## src/rtl/sy_ppl_mdu_iss.sv

```systemverilog
// ---------------------------------------------------------------------------
// sy_ppl_mdu_iss -- in-order issue buffer and writeback-slot scheduler that
// sits in front of the MDU execute unit.
//
// Dispatch pushes MUL/MULH/DIV/REM micro-ops into a small FIFO. The head op
// is issued only when the MDU's single shared writeback slot is free at the
// op's completion cycle (tracked by the reservation vector resv) and, for
// divides, when the divider can take a new op. The MDU gives multiply
// priority on the writeback port, so this scheduling keeps a divide result
// from being dropped.
//
// Optional feature (compile-time macro SY_MDU_ISS_BYPASS_EN):
//   defined   - an op arriving at an empty FIFO that can issue right away
//               goes straight to the MDU in the same cycle and is not stored.
//   undefined - every op goes through the FIFO; there is no combinational
//               path from dis_* to mdu_*.
//
// Ports:
//   clk_i, rst_ni            clock, synchronous active-low reset
//   flush_i                  pipeline flush (empties buffer and reservations)
//   dis_vld_i / dis_rdy_o    dispatch handshake
//   dis_*_i                  dispatched op fields
//   div_busy_i               divider busy, from the MDU
//   mdu_en_o                 issue strobe to the MDU
//   mdu_*_o                  fields of the op being issued
//   iss_empty_o, iss_cnt_o   FIFO status
// ---------------------------------------------------------------------------
package sy_ppl_mdu_pkg;
    typedef enum logic [1:0] {
        MDU_MUL  = 2'd0,
        MDU_MULH = 2'd1,
        MDU_DIV  = 2'd2,
        MDU_REM  = 2'd3
    } mdu_opcode_e;
endpackage

module sy_ppl_mdu_iss
    import sy_ppl_mdu_pkg::*;
#(
    parameter int DEPTH       = 4,
    parameter int MUL_LAT     = 4,
    parameter int DIV_LAT     = 21,
    parameter int WIN         = DIV_LAT + 1,
    parameter int DWTH        = 64,
    parameter int PHY_REG_WTH = 6,
    parameter int ROB_WTH     = 5
) (
    input  logic                       clk_i,
    input  logic                       rst_ni,
    input  logic                       flush_i,
    input  logic                       dis_vld_i,
    output logic                       dis_rdy_o,
    input  mdu_opcode_e                dis_opcode_i,
    input  logic                       dis_rs1_sign_i,
    input  logic                       dis_rs2_sign_i,
    input  logic [DWTH-1:0]            dis_rs1_data_i,
    input  logic [DWTH-1:0]            dis_rs2_data_i,
    input  logic [PHY_REG_WTH-1:0]     dis_rdst_idx_i,
    input  logic                       dis_is_32_i,
    input  logic [ROB_WTH-1:0]         dis_rob_idx_i,
    input  logic                       div_busy_i,
    output logic                       mdu_en_o,
    output mdu_opcode_e                mdu_opcode_o,
    output logic                       mdu_rs1_sign_o,
    output logic                       mdu_rs2_sign_o,
    output logic [DWTH-1:0]            mdu_rs1_data_o,
    output logic [DWTH-1:0]            mdu_rs2_data_o,
    output logic [PHY_REG_WTH-1:0]     mdu_rdst_idx_o,
    output logic                       mdu_is_32_o,
    output logic [ROB_WTH-1:0]         mdu_rob_idx_o,
    output logic                       iss_empty_o,
    output logic [$clog2(DEPTH):0]     iss_cnt_o
);
    localparam int PTR_W = $clog2(DEPTH);
    localparam int CNT_W = PTR_W + 1;

    typedef struct packed {
        mdu_opcode_e            opcode;
        logic                   rs1_sign;
        logic                   rs2_sign;
        logic [DWTH-1:0]        rs1_data;
        logic [DWTH-1:0]        rs2_data;
        logic [PHY_REG_WTH-1:0] rdst_idx;
        logic                   is_32;
        logic [ROB_WTH-1:0]     rob_idx;
    } entry_t;

    entry_t             mem [DEPTH];
    logic [PTR_W-1:0]   wr_ptr, rd_ptr;
    logic [CNT_W-1:0]   cnt;
    logic [WIN-1:0]     resv;
    logic               div_pend;

    entry_t             dis_entry, head, iss_entry;
    logic               head_vld, head_ok, byp_fire, iss_fire, push, pop;
    logic [WIN-1:0]     book;

    function automatic logic is_div(input mdu_opcode_e op);
        return (op == MDU_DIV) || (op == MDU_REM);
    endfunction

    // Slot check: resv[k] means the writeback port is taken k cycles from now.
    function automatic logic can_issue(input mdu_opcode_e op, input logic [WIN-1:0] rv,
                                       input logic busy, input logic pend);
        if (is_div(op))
            return !rv[DIV_LAT] && !busy && !pend;
        else
            return !rv[MUL_LAT];
    endfunction

    // NOTE: every signal assigned in this block gets a default first, so no latch can form.
    always_comb begin
        dis_entry = '{opcode:   dis_opcode_i,   rs1_sign: dis_rs1_sign_i,
                      rs2_sign: dis_rs2_sign_i, rs1_data: dis_rs1_data_i,
                      rs2_data: dis_rs2_data_i, rdst_idx: dis_rdst_idx_i,
                      is_32:    dis_is_32_i,    rob_idx:  dis_rob_idx_i};
        head      = mem[rd_ptr];
        head_vld  = (cnt != '0);
        head_ok   = head_vld && can_issue(head.opcode, resv, div_busy_i, div_pend);
`ifdef SY_MDU_ISS_BYPASS_EN
        byp_fire  = !flush_i && !head_vld && dis_vld_i
                    && can_issue(dis_opcode_i, resv, div_busy_i, div_pend);
`else
        byp_fire  = 1'b0;
`endif
        pop       = !flush_i && head_ok;
        iss_fire  = pop || byp_fire;
        push      = !flush_i && dis_vld_i && dis_rdy_o && !byp_fire;

        // Payload reads zero when nothing is held or bypassing.
        iss_entry = '0;
        if (head_vld)
            iss_entry = head;
`ifdef SY_MDU_ISS_BYPASS_EN
        else if (byp_fire)
            iss_entry = dis_entry;
`endif

        // Booking for next cycle: completion is L cycles away now, L-1 then.
        book = '0;
        if (iss_fire) begin
            if (is_div(iss_entry.opcode))
                book[DIV_LAT-1] = 1'b1;
            else
                book[MUL_LAT-1] = 1'b1;
        end
    end

    // Ready depends on the registered count only; a same-cycle pop does not help.
    assign dis_rdy_o      = (cnt != CNT_W'(DEPTH));
    assign mdu_en_o       = iss_fire;
    assign iss_empty_o    = !head_vld;
    assign iss_cnt_o      = cnt;
    assign mdu_opcode_o   = iss_entry.opcode;
    assign mdu_rs1_sign_o = iss_entry.rs1_sign;
    assign mdu_rs2_sign_o = iss_entry.rs2_sign;
    assign mdu_rs1_data_o = iss_entry.rs1_data;
    assign mdu_rs2_data_o = iss_entry.rs2_data;
    assign mdu_rdst_idx_o = iss_entry.rdst_idx;
    assign mdu_is_32_o    = iss_entry.is_32;
    assign mdu_rob_idx_o  = iss_entry.rob_idx;

    // NOTE: state uses non-blocking assignments so all registers update together at the edge.
    always_ff @(posedge clk_i) begin
        if (!rst_ni || flush_i) begin
            wr_ptr   <= '0;
            rd_ptr   <= '0;
            cnt      <= '0;
            resv     <= '0;
            div_pend <= 1'b0;
        end else begin
            if (push) wr_ptr <= wr_ptr + PTR_W'(1);
            if (pop)  rd_ptr <= rd_ptr + PTR_W'(1);
            unique case ({push, pop})
                2'b10:   cnt <= cnt + CNT_W'(1);
                2'b01:   cnt <= cnt - CNT_W'(1);
                default: cnt <= cnt;
            endcase
            resv     <= (resv >> 1) | book;
            // Covers the cycle before div_busy_i rises after a divide issue.
            div_pend <= iss_fire && is_div(iss_entry.opcode);
        end
    end

    // NOTE: the entry storage has no reset; validity comes from cnt and the pointers.
    always_ff @(posedge clk_i) begin
        if (push) mem[wr_ptr] <= dis_entry;
    end

endmodule
```

## config.mk

```make
export PLATFORM = asap7
export DESIGN_NAME = sy_ppl_mdu_iss
export DESIGN_NICKNAME = d
export VERILOG_FILES = /design/src/rtl/sy_ppl_mdu_iss.sv
export SDC_FILE = /design/constraint.sdc
export NUM_CORES = 1
export LEC_CHECK = 0
export BUFFER_PORTS_ARGS = -buffer_cell BUFx2_ASAP7_75t_R
export CAP_MARGIN = 25
export CORE_ASPECT_RATIO = 2
export CORE_MARGIN = 1.5
export CORE_UTILIZATION = 64
export CORNER = BC
export DETAILED_ROUTE_END_ITERATION = 8
export PLACE_DENSITY_LB_ADDON = 0.15
export SYNTH_ARGS = -nofsm -noshare
export SYNTH_HDL_FRONTEND = slang
export SYNTH_SLANG_ARGS = --single-unit
```

## constraint.sdc

```tcl
# times in ps, capacitances in fF
create_clock -name clk_i -period 592 [get_ports clk_i]
set_clock_uncertainty 5 [all_clocks]
set_input_delay 59.2 -clock clk_i [delete_from_list [all_inputs] [get_ports clk_i]]
set_output_delay 59.2 -clock clk_i [all_outputs]
set_load 2 [all_outputs]
```

==> results of run 1 <==
[stage by stage]
step                instance area [um2]  util, %  hold WS [ps]  cells  total power (uW)
floorplan                           388        -          27.8   3074              2800
global placement                    404     67.3          28.5   3430              2910
detailed placement                  404     67.3          28.2   3430              2920
CTS                                 430     71.6        0.0226   3654              4010
global route                        433     72.0       0.00521   3684              4100
finish                              433     72.0          2.50   3684              4010
[cell families (layout without fill, tap and decap cells)]
family / Yosys count / after routing
compound gates: 1022 / 1022
flops: 602 / 602
buf+inv: 540 / 894
xor+xnor: 2 / 2
simple gates: 908 / 908
[cell type report]
type / instances / area [um2]
Clock buffer: 40 / 11.5
Clock inverter: 8 / 1.55
Fill cell: 3008 / 168
Inverter: 300 / 13.3
Multi-Input combinational cell: 1932 / 181
Sequential cell: 602 / 176
Tap cell: 256 / 7.46
Timing Repair Buffer: 546 / 42.4
[cell usage after synthesis (3+ instances only)]
cell      instances  area, um2
OA21x2          148       15.1
BUFx2           193       14.1
INVx1           297       13.0
BUFx3            33       2.89
DFFHQNx1        602        176
NAND2x1         293       25.6
OA211x2         289       33.7
AO21x1          576       50.4
AND2x2            3      0.262
BUFx6f           12       1.75
AND3x1            8      0.700
NOR2x1          593       51.9
AOI21x1           3      0.350
[cells in the final DEF (no fill, tap or decap), drive strengths merged]
cell type / n
OA21: 148
XNOR2: 2
CKINVDC: 3
NAND2: 295
OAI21: 2
AND2: 4
DFFHQN: 602
AOI221: 1
OR3: 2
NAND3: 1
BUF: 586
NOR2: 593
OR5: 1
AND3: 8
OR4: 1
AO32: 1
OR2: 1
AOI211: 1
AO21: 576
OA211: 289
INV: 305
AO211: 1
AND4: 2
AOI21: 3
[sequential cells by signal, summed over array words and instances (netlist names), named ones only]
register	count
div_pend	1
iss_cnt_o	3
mem	576
rd_ptr	2
resv	16
wr_ptr	2
[power by group]
part           internal (uW)  leakage, uW  switching [uW]
Clock                    564       0.0122             536
Combinational            482        0.172             304
Sequential              1920       0.0861             200
Total                   2970        0.270            1040
[how the worst max path moves through the flow]
stage / from / to / depth (start not counted) / slack (ps)
after floorplan: flip-flop / mdu_opcode_o[0] / 6 / 362
after global placement: iss_cnt_o[0] / mdu_rs2_data_o[36] / 5 / 246
after detailed placement: iss_cnt_o[0] / mdu_rs2_data_o[58] / 5 / 237
after CTS: iss_cnt_o[0] / mdu_rs2_data_o[58] / 5 / 151
after global routing: iss_cnt_o[0] / mdu_rs2_data_o[58] / 6 / 156
final: iss_cnt_o[0] / mdu_rs2_data_o[58] / 6 / 165
[metal layers]
| metal | routed length [um] | up-vias | track usage (%) |
|---|---|---|---|
| M4 | 936 | 147 | 3.16 |
| M6 | 0 | 0 | 0 |
| M7 | 0 | - | 0 |
| M1 | - | 10705 | - |
| M3 | 3850 | 1590 | 24.8 |
| M2 | 2950 | 14453 | 28.0 |
| M5 | 161 | 0 | 2.05 |
[timing repair]
item / in CTS / in global routing
hold buffers: 176 / 28
hold endpoints to repair: 577 / 60
gates resized for setup: 0 / 0
[critical path, delay by kind of cell (launching register included)]
kind,cells,cell delay (ps)
buf+inv,3,78
flops,1,63
simple gates,2,74
compound gates,1,25
==> results.txt, run 1 <==
----------------------------------------------------
[Outcome]
  Status ... completed

[Clock network]
  Number of H-tree levels ... 1
  Clock transition at the register clock pins on the worst setup and hold paths after CTS ... 27 ps
  Clock latency on the worst-skew pair ... 78 ps
  Post-CTS setup buffer count ... 0
  Clock tree from TritonCTS ... done
  Root buf cell ... BUFx8
  Maximum number of buffers from clock root to sink ... 3
  Sink count of the clock tree ... 602
  Number of buffers created by CTS ... 26

[STA]
  Count of endpoints failing setup in the final report ... 0
  PnR worst setup slack ... 165 ps
  Unrepaired setup endpoints after global routing ... no
  Sum of negative setup slack ... 0 ps
  Final Hold Fails ... 0
  Worst slew margin relative to its limit ... 8.45%
  Period minus WS final ... 427 ps
  Fraction of the cycle the final worst path needs ... 72.2%
  Transition time at the pin with the least slew margin ... 293 ps
  Max-slew violation total from the final report ... 0
  Fmax ... 2340 MHz

[Power]
  Worst-case vdd ir drop ... 3.76 mV
  Leak Pwr ... 0.270 uW
  Pwr dens ... 9260 nW/um2

[Route]
  Overall via count from detail_route ... 26,895
  Antenna-violating nets left ... 0
  Wirelength per Cell ... 2.14 um
  Aggregate routed wire length ... 7900 um
  Post-detailed-route via-to-cell ratio ... 7.30
  Number of detailed-route iterations in the first pass ... 5
  Initial drt markers ... 784
  DRC viols ... 0

[Worst hold path]
  Hold path endpoint ... mem[2][57]
  Count of cells along the worst hold path ... 3
  Worst Hold Launch ... dis_rs2_data_i[45]
  Class of the tightest hold or removal check ... in2reg

[Global routing]
  Global-route total usage across every layer ... 11.9%
  Largest net degree at the start of global routing ... 145
  Via count of the first global-routing pass ... 25,038
  Global-route wire length before repair ... 12,400 um
  Grt total ovfl ... 0

[Yosys]
  Share of flip-flops with an asynchronous set or reset ... 0%
  Sequential element share of the synthesized area ... 45.2%
  Dominant synthesized flop cell ... DFFHQNx1
  Mapped Avg Cell Area ... 0.126 um2
  Synthesized-area fraction occupied by adder cells ... 0%
  Synth Instances ... 3,074
  Synthesized cell area ... 388 um2
  Net count of the mapped netlist ... 3,223
  Post-synthesis share of cell area spent on xor and xnor gates ... 0.0826%
  Yosys warnings ... 1
  Number of distinct library cell variants in the gate-level netlist after synthesis ... 31
  Area fraction in compound gates after synthesis ... 25.9%
  Simple-gate share of the synthesized area ... 20.5%
  Flip-flop and latch count after synthesis ... 602
  Main combinational cell family by area after synthesis ... compound AO/OA/AOI/OAI gates

[Setup path]
  Path depth of the worst reg2reg path ... 7
  Crit path cell chain ... AND2x4 > NAND2x2 > BUFx16f > BUFx3 > OA21x2 > BUFx2
  Worst setup path class ... reg2out
  Slowest stage delay, CP ... 63 ps
  Kind of end point of the critical path ... output port
  Worst flop-to-flop path startpoint ... iss_cnt_o[0]
  Endpoint of the most critical register-to-register path ... mem[2][37]
  Crit path arrival time ... 363 ps
  Sort of element at the start of the critical path ... flip-flop
  Slowest cell on the critical path ... DFFHQNx1
  Critical path data required time ... 528 ps
  Reg-to-reg slack, setup ... 217 ps
  Max FO, Critical Path ... 38

[Die]
  Count of pins on the block boundary ... 299
  Horizontal die dimension ... 20.4 um
  Total number of placement rows ... 128
  Vertical die dimension ... 37.8 um
  Total core area ... 601 um2
  Total Die Area ... 773 um2
  Starting density of the core ... 64.6%

[Cells and area]
  P&R area growth vs syn ... 11.4%
  Share of cells above drive strength 1 ... 30.6%
  Nets@finish ... 3,557
  Total inserted antenna cells ... 0

[Placement]
  DP Worst Slack ... 237 ps
  Weighted congestion at the end of routability-driven global placement ... 0.592
  Hpwl dp ... 5100 um
  Count of input and output buffers ... 298

[Job]
  Max-cap check violation count ... 0

----------------------------------------------------
Note: power is estimated with default switching activity, not from simulation.
==> run 2, diff against run 1 <==
CORE_UTILIZATION = 54   (was 64)
clock period = 385 ps   (was 592 ps; I/O delays follow)
==> results.txt, run 2 (synthesized netlist as in run 1, its figures left out) <==
----------------------------------------------------
[Outcome]
  Status ... completed

[Setup path]
  Slowest stage delay, CP ... 86 ps
  Critical path data required time ... 342 ps
  Slowest cell on the critical path ... DFFHQNx3
  Max FO, Critical Path ... 58
  Critical path buffer and inverter count ... 2
  Worst setup path class ... reg2out
  Sort of element at the start of the critical path ... flip-flop
  Top delay family on crit path ... flip-flops
  Crit path arrival time ... 335 ps
  Kind of end point of the critical path ... output port
  Crit path cell chain ... BUFx6f > OA211x2 > OA21x2 > BUFx2

[Cells and area]
  Share of cells above drive strength 1 ... 38.5%
  Most common cell after layout, fill and taps aside ... BUFx2
  P&R area growth vs syn ... 19.9%
  Post-route non-filler standard cell count ... 4,146
  Number of flip-flops under the largest register name ... 576
  Nets@finish ... 3,996
  Top register by number of flip-flops ... mem
  Total inserted antenna cells ... 0
  Commonest cells after routing, fill and taps aside ... 914 x BUFx2, 600 x DFFHQNx1, 593 x NOR2x1
  Post-Route Utilization ... 65.2%

[Placement]
  Count of input and output buffers ... 298
  Weighted congestion at the end of routability-driven global placement ... 0.540
  Hpwl dp ... 4750 um
  Number of placed instances, taps included ... 3,485

[Power]
  Internal power consumption ... 4660 uW
  Flop pwr share ... 51.9%
  Pwr dens ... 13,500 nW/um2
  P_sw ... 1610 uW
  Sw Share ... 25.7%
  Clock power frac ... 26.5%
  Leak Pwr ... 0.294 uW
  Worst-case vdd ir drop ... 5.51 mV
  Part of the total power dissipated in combinational logic ... 21.6%

[Route]
  Antenna-violating nets left ... 0
  Overall via count from detail_route ... 28,019
  DRC viols ... 0
  Initial drt markers ... 807
  Post-detailed-route via-to-cell ratio ... 6.76
  Aggregate routed wire length ... 7990 um
  Number of detailed-route iterations in the first pass ... 4
  Wirelength per Cell ... 1.93 um

[Clock network]
  Number of buffers created by CTS ... 27
  Number of H-tree levels ... 1
  Sink count of the clock tree ... 602
  Clock tree from TritonCTS ... done
  Post-CTS setup buffer count ... 0
  Clock latency on the worst-skew pair ... 80 ps
  Root buf cell ... BUFx8
  Clock transition at the register clock pins on the worst setup and hold paths after CTS ... 17 ps
  Maximum number of buffers from clock root to sink ... 3

[STA]
  Max-slew violation total from the final report ... 0
  Fraction of the cycle the final worst path needs ... 98.4%
  Unrepaired setup endpoints after global routing ... no
  Transition time at the pin with the least slew margin ... 162 ps
  Final Hold Fails ... 0
  Count of endpoints failing setup in the final report ... 0
  Sum of negative setup slack ... 0 ps
  Fmax ... 2640 MHz
  Worst slew margin relative to its limit ... 49.4%
  Period minus WS final ... 379 ps

[Die]
  Total core area ... 714 um2
  Total number of placement rows ... 140
  Count of pins on the block boundary ... 299
  Total Die Area ... 899 um2
  Starting density of the core ... 54.4%
  Horizontal die dimension ... 22.0 um
  Vertical die dimension ... 40.9 um

[Global routing]
  Grt total ovfl ... 0
  Via count of the first global-routing pass ... 25,386
  Global-route total usage across every layer ... 10.4%
  Global-route wire length before repair ... 12,600 um
  Largest net degree at the start of global routing ... 145

[Worst hold path]
  Class of the tightest hold or removal check ... in2reg

[Job]
  Max-cap check violation count ... 0

----------------------------------------------------
## run 2: changes by cell type in the layout (fill, tap and decap cells not counted), sizes merged
cell | before | now
BUF | 586 | 1025
CKINVDC | 3 | 1
INV | 305 | 306
## run 2: layout make-up
cell class,instances,area (um2)
multi-input cells,1932,181
clock buffers,41,11.4
fillers,3705,249
well taps,280,8.16
flip-flops and latches,602,176
clock inverters,7,0.831
repair buffers,984,75.4
inverters,300,13.3
## run 2: worst register-to-register path: cells and delay by family, from the launching register on
kind            cells  stage delay, ps
compound gates      2              41
buf+inv             2              56
simple gates        4             143
flops               1              64
## run 2: metrics by stage
stage	power [uW]	worst slack [ps]	hold WS (ps)	area [um2]
final	6270	6.34	4.54	466
after CTS	6290	17.5	0.0491	466
after global routing	6440	2.40	1.29	466
after global placement	4470	88.8	28.3	409
after detailed placement	4480	91.0	28.3	409
after floorplan	4310	161	27.8	388
## run 2: path summary, 6_finish.rpt
check / from / cells past startpoint / slack, ps / end
setup / recovery: flip-flop / 4 / 6 / mdu_rs2_data_o[27]
hold / removal: dis_rs2_data_i[24] / 5 / 5 / mem[3][36]
setup reg to reg: iss_cnt_o[0] / 8 / 68 / mem[2][104]
hold reg to reg: resv[10] / 1 / 19 / resv[9]
## run 2: repair_timing
item | CTS | global route
hold endpoints to repair | 586 | 0
hold buffers | 613 | 0
gates resized for setup | 0 | 0
## run 2: power by group through the flow
| stage | combinational, uW | clock [uW] | sequential (uW) |
|---|---|---|---|
| 2_1_floorplan | 994 | 0 | 3320 |
| 3_3_place_gp | 1140 | 0 | 3340 |
| 3_5_place_dp | 1150 | 0 | 3340 |
| 4_1_cts | 1350 | 1680 | 3260 |
| 5_1_grt | 1420 | 1740 | 3270 |
| 6_report | 1360 | 1660 | 3260 |
## run 2: per-layer routing
metal	GRT usage [%]	vias up	wire length, um
M5	1.51	0	145
M7	0	-	0
M1	-	11582	-
M6	0	0	0
M4	2.33	129	835
M3	20.3	1389	3640
M2	26.4	14919	3370
==> run 3, diff against run 2 <==
CORE_UTILIZATION = 60   (was 54)
SETUP_SLACK_MARGIN = 30.0   (was not set)
clock period = 402 ps   (was 385 ps; I/O delays follow)
==> results.txt, run 3 (synthesized netlist as in run 1, its figures left out) <==
----------------------------------------------------
[STA]
  Unrepaired setup endpoints after global routing ... no
  Sum of negative setup slack ... 0 ps
  Count of endpoints failing setup in the final report ... 0
  Period minus WS final ... 381 ps
  Final Hold Slack ... 5.15 ps
  Worst slew margin relative to its limit ... 47.8%
  Fmax ... 2630 MHz
  Transition time at the pin with the least slew margin ... 167 ps
  Final Hold Fails ... 0
  Fraction of the cycle the final worst path needs ... 94.7%
  Max-slew violation total from the final report ... 0

[Route]
  Antenna-violating nets left ... 0
  Initial drt markers ... 686
  M3 wire length ... 4330 um
  Routed wl M4 ... 871 um
  DRC viols ... 0
  Post-detailed-route via-to-cell ratio ... 6.96
  M2 wire length ... 2940 um
  Aggregate routed wire length ... 8340 um
  Overall via count from detail_route ... 28,472
  Wirelength per Cell ... 2.04 um
  Number of detailed-route iterations in the first pass ... 4

[Clock network]
  Number of buffers created by CTS ... 27
  Root buf cell ... BUFx8
  Number of H-tree levels ... 1
  Number of instances resized during post-cts repair ... 0
  Sink count of the clock tree ... 602
  Maximum number of buffers from clock root to sink ... 3
  Clock transition at the register clock pins on the worst setup and hold paths after CTS ... 15 ps
  Clock tree from TritonCTS ... done
  Clock latency on the worst-skew pair ... 77 ps

[Worst hold path]
  Worst Hold Launch ... dis_rob_idx_i[0]
  Class of the tightest hold or removal check ... in2reg
  Count of cells along the worst hold path ... 4
  Hold path endpoint ... mem[0][0]

[Power]
  Final Total Pwr ... 5970 uW
  Pwr dens ... 12,900 nW/um2
  Worst-case vdd ir drop ... 5.06 mV
  Leak Pwr ... 0.292 uW

[Cells and area]
  Most common cell after layout, fill and taps aside ... BUFx2
  Post-Route Utilization ... 72.2%
  Nets@finish ... 3,955
  Top register by number of flip-flops ... mem
  Post-route non-filler standard cell count ... 4,088
  Number of flip-flops under the largest register name ... 576
  Commonest cells after routing, fill and taps aside ... 880 x BUFx2, 600 x DFFHQNx1, 593 x NOR2x1
  Total inserted antenna cells ... 0
  Share of cells above drive strength 1 ... 37.8%
  P&R area growth vs syn ... 18.8%

[Setup path]
  Path depth of the worst reg2reg path ... 8
  Kind of end point of the critical path ... output port
  Max FO, Critical Path ... 58
  Crit path arrival time ... 335 ps
  Endpoint of the most critical register-to-register path ... mem[3][97]
  Sort of element at the start of the critical path ... flip-flop
  Worst flop-to-flop path startpoint ... iss_cnt_o[0]
  Critical path data required time ... 357 ps
  Worst setup path class ... reg2out
  Reg-to-reg slack, setup ... 72 ps

[Placement]
  Hpwl dp ... 5120 um
  Count of input and output buffers ... 298
  Number of placed instances, taps included ... 3,460
  Weighted congestion at the end of routability-driven global placement ... 0.574

[Die]
  Vertical die dimension ... 39.0 um
  Total core area ... 639 um2
  Starting density of the core ... 60.8%
  Horizontal die dimension ... 21.0 um
  Total number of placement rows ... 132
  Count of pins on the block boundary ... 299
  Total Die Area ... 818 um2

[Outcome]
  Status ... completed

[Global routing]
  Global-route total usage across every layer ... 12.0%
  Global-route wire length before repair ... 13,300 um
  Largest net degree at the start of global routing ... 145
  Grt total ovfl ... 0
  Via count of the first global-routing pass ... 27,666

[Job]
  Max-cap check violation count ... 0

----------------------------------------------------
-- run 3: cell count changes in the layout (fill, tap and decap cells not counted) --
| cell | previous run | this run |
|---|---|---|
| BUFx2 | 914 | 880 |
| BUFx6f | 32 | 23 |
| BUFx12 | 3 | 6 |
| BUFx24 | 6 | 4 |
| INVx3 | 7 | 5 |
| BUFx3 | 39 | 40 |
| BUFx4f | 4 | 5 |
| CKINVDCx11 | 0 | 1 |
| CKINVDCx5p33 | 1 | 0 |
| INVx2 | 0 | 1 |
| INVx8 | 1 | 0 |
-- run 3: worst max-delay path, stage by stage, from the launching register on --
cell	delay, ps
DFFHQNx3	82
BUFx6f	34
OA211x2	51
OA21x2	19
BUFx2	15
-- run 3: where the power goes --
group / switching, uW / leakage [uW] / internal, uW
combinational: 481 / 0.194 / 807
clock: 764 / 0.0115 / 796
sequential: 296 / 0.0861 / 2830
total: 1540 / 0.292 / 4430
-- run 3: layer usage --
layer  global-route usage [%]  vias up  part of all wire, %
M1                          -    11499                    -
M2                       26.3    15300                   35
M3                       26.7     1522                   52
M4                       2.67      151                   10
M5                       2.12        0                  2.3
M6                          0        0                    0
M7                          0        -                    0
-- run 3: worst max path at each step --
stage                         to  slack (ps)
4_1_cts        mdu_rs2_data_o[8]          39
3_5_place_dp        iss_cnt_o[1]         104
6_report       mdu_rs1_data_o[4]          21
2_1_floorplan       iss_cnt_o[1]         178
3_3_place_gp        iss_cnt_o[1]         104
5_1_grt                 mdu_en_o          30
-- run 3: cell type report --
class                           instances  area (um2)
Timing Repair Buffer                  943        71.7
Sequential cell                       602         176
Fill cell                            3153         178
Clock buffer                           42        11.2
Clock inverter                          5       0.671
Multi-Input combinational cell       1932         181
Tap cell                              264        7.70
Inverter                              300        13.3
-- run 3: repair_timing --
item                                    4_1_cts  5_1_grt
endpoints found under the hold margin       583        2
endpoints found under the setup margin        0       34
setup buffers                                 0        1
hold buffers                                579        1
-- run 3: through the flow --
step                      cell area, um2  setup WS, ps
after detailed placement             407           104
final                                461          21.4
after floorplan                      388           178
after CTS                            461          38.6
after global routing                 461          30.1
after global placement               407           104
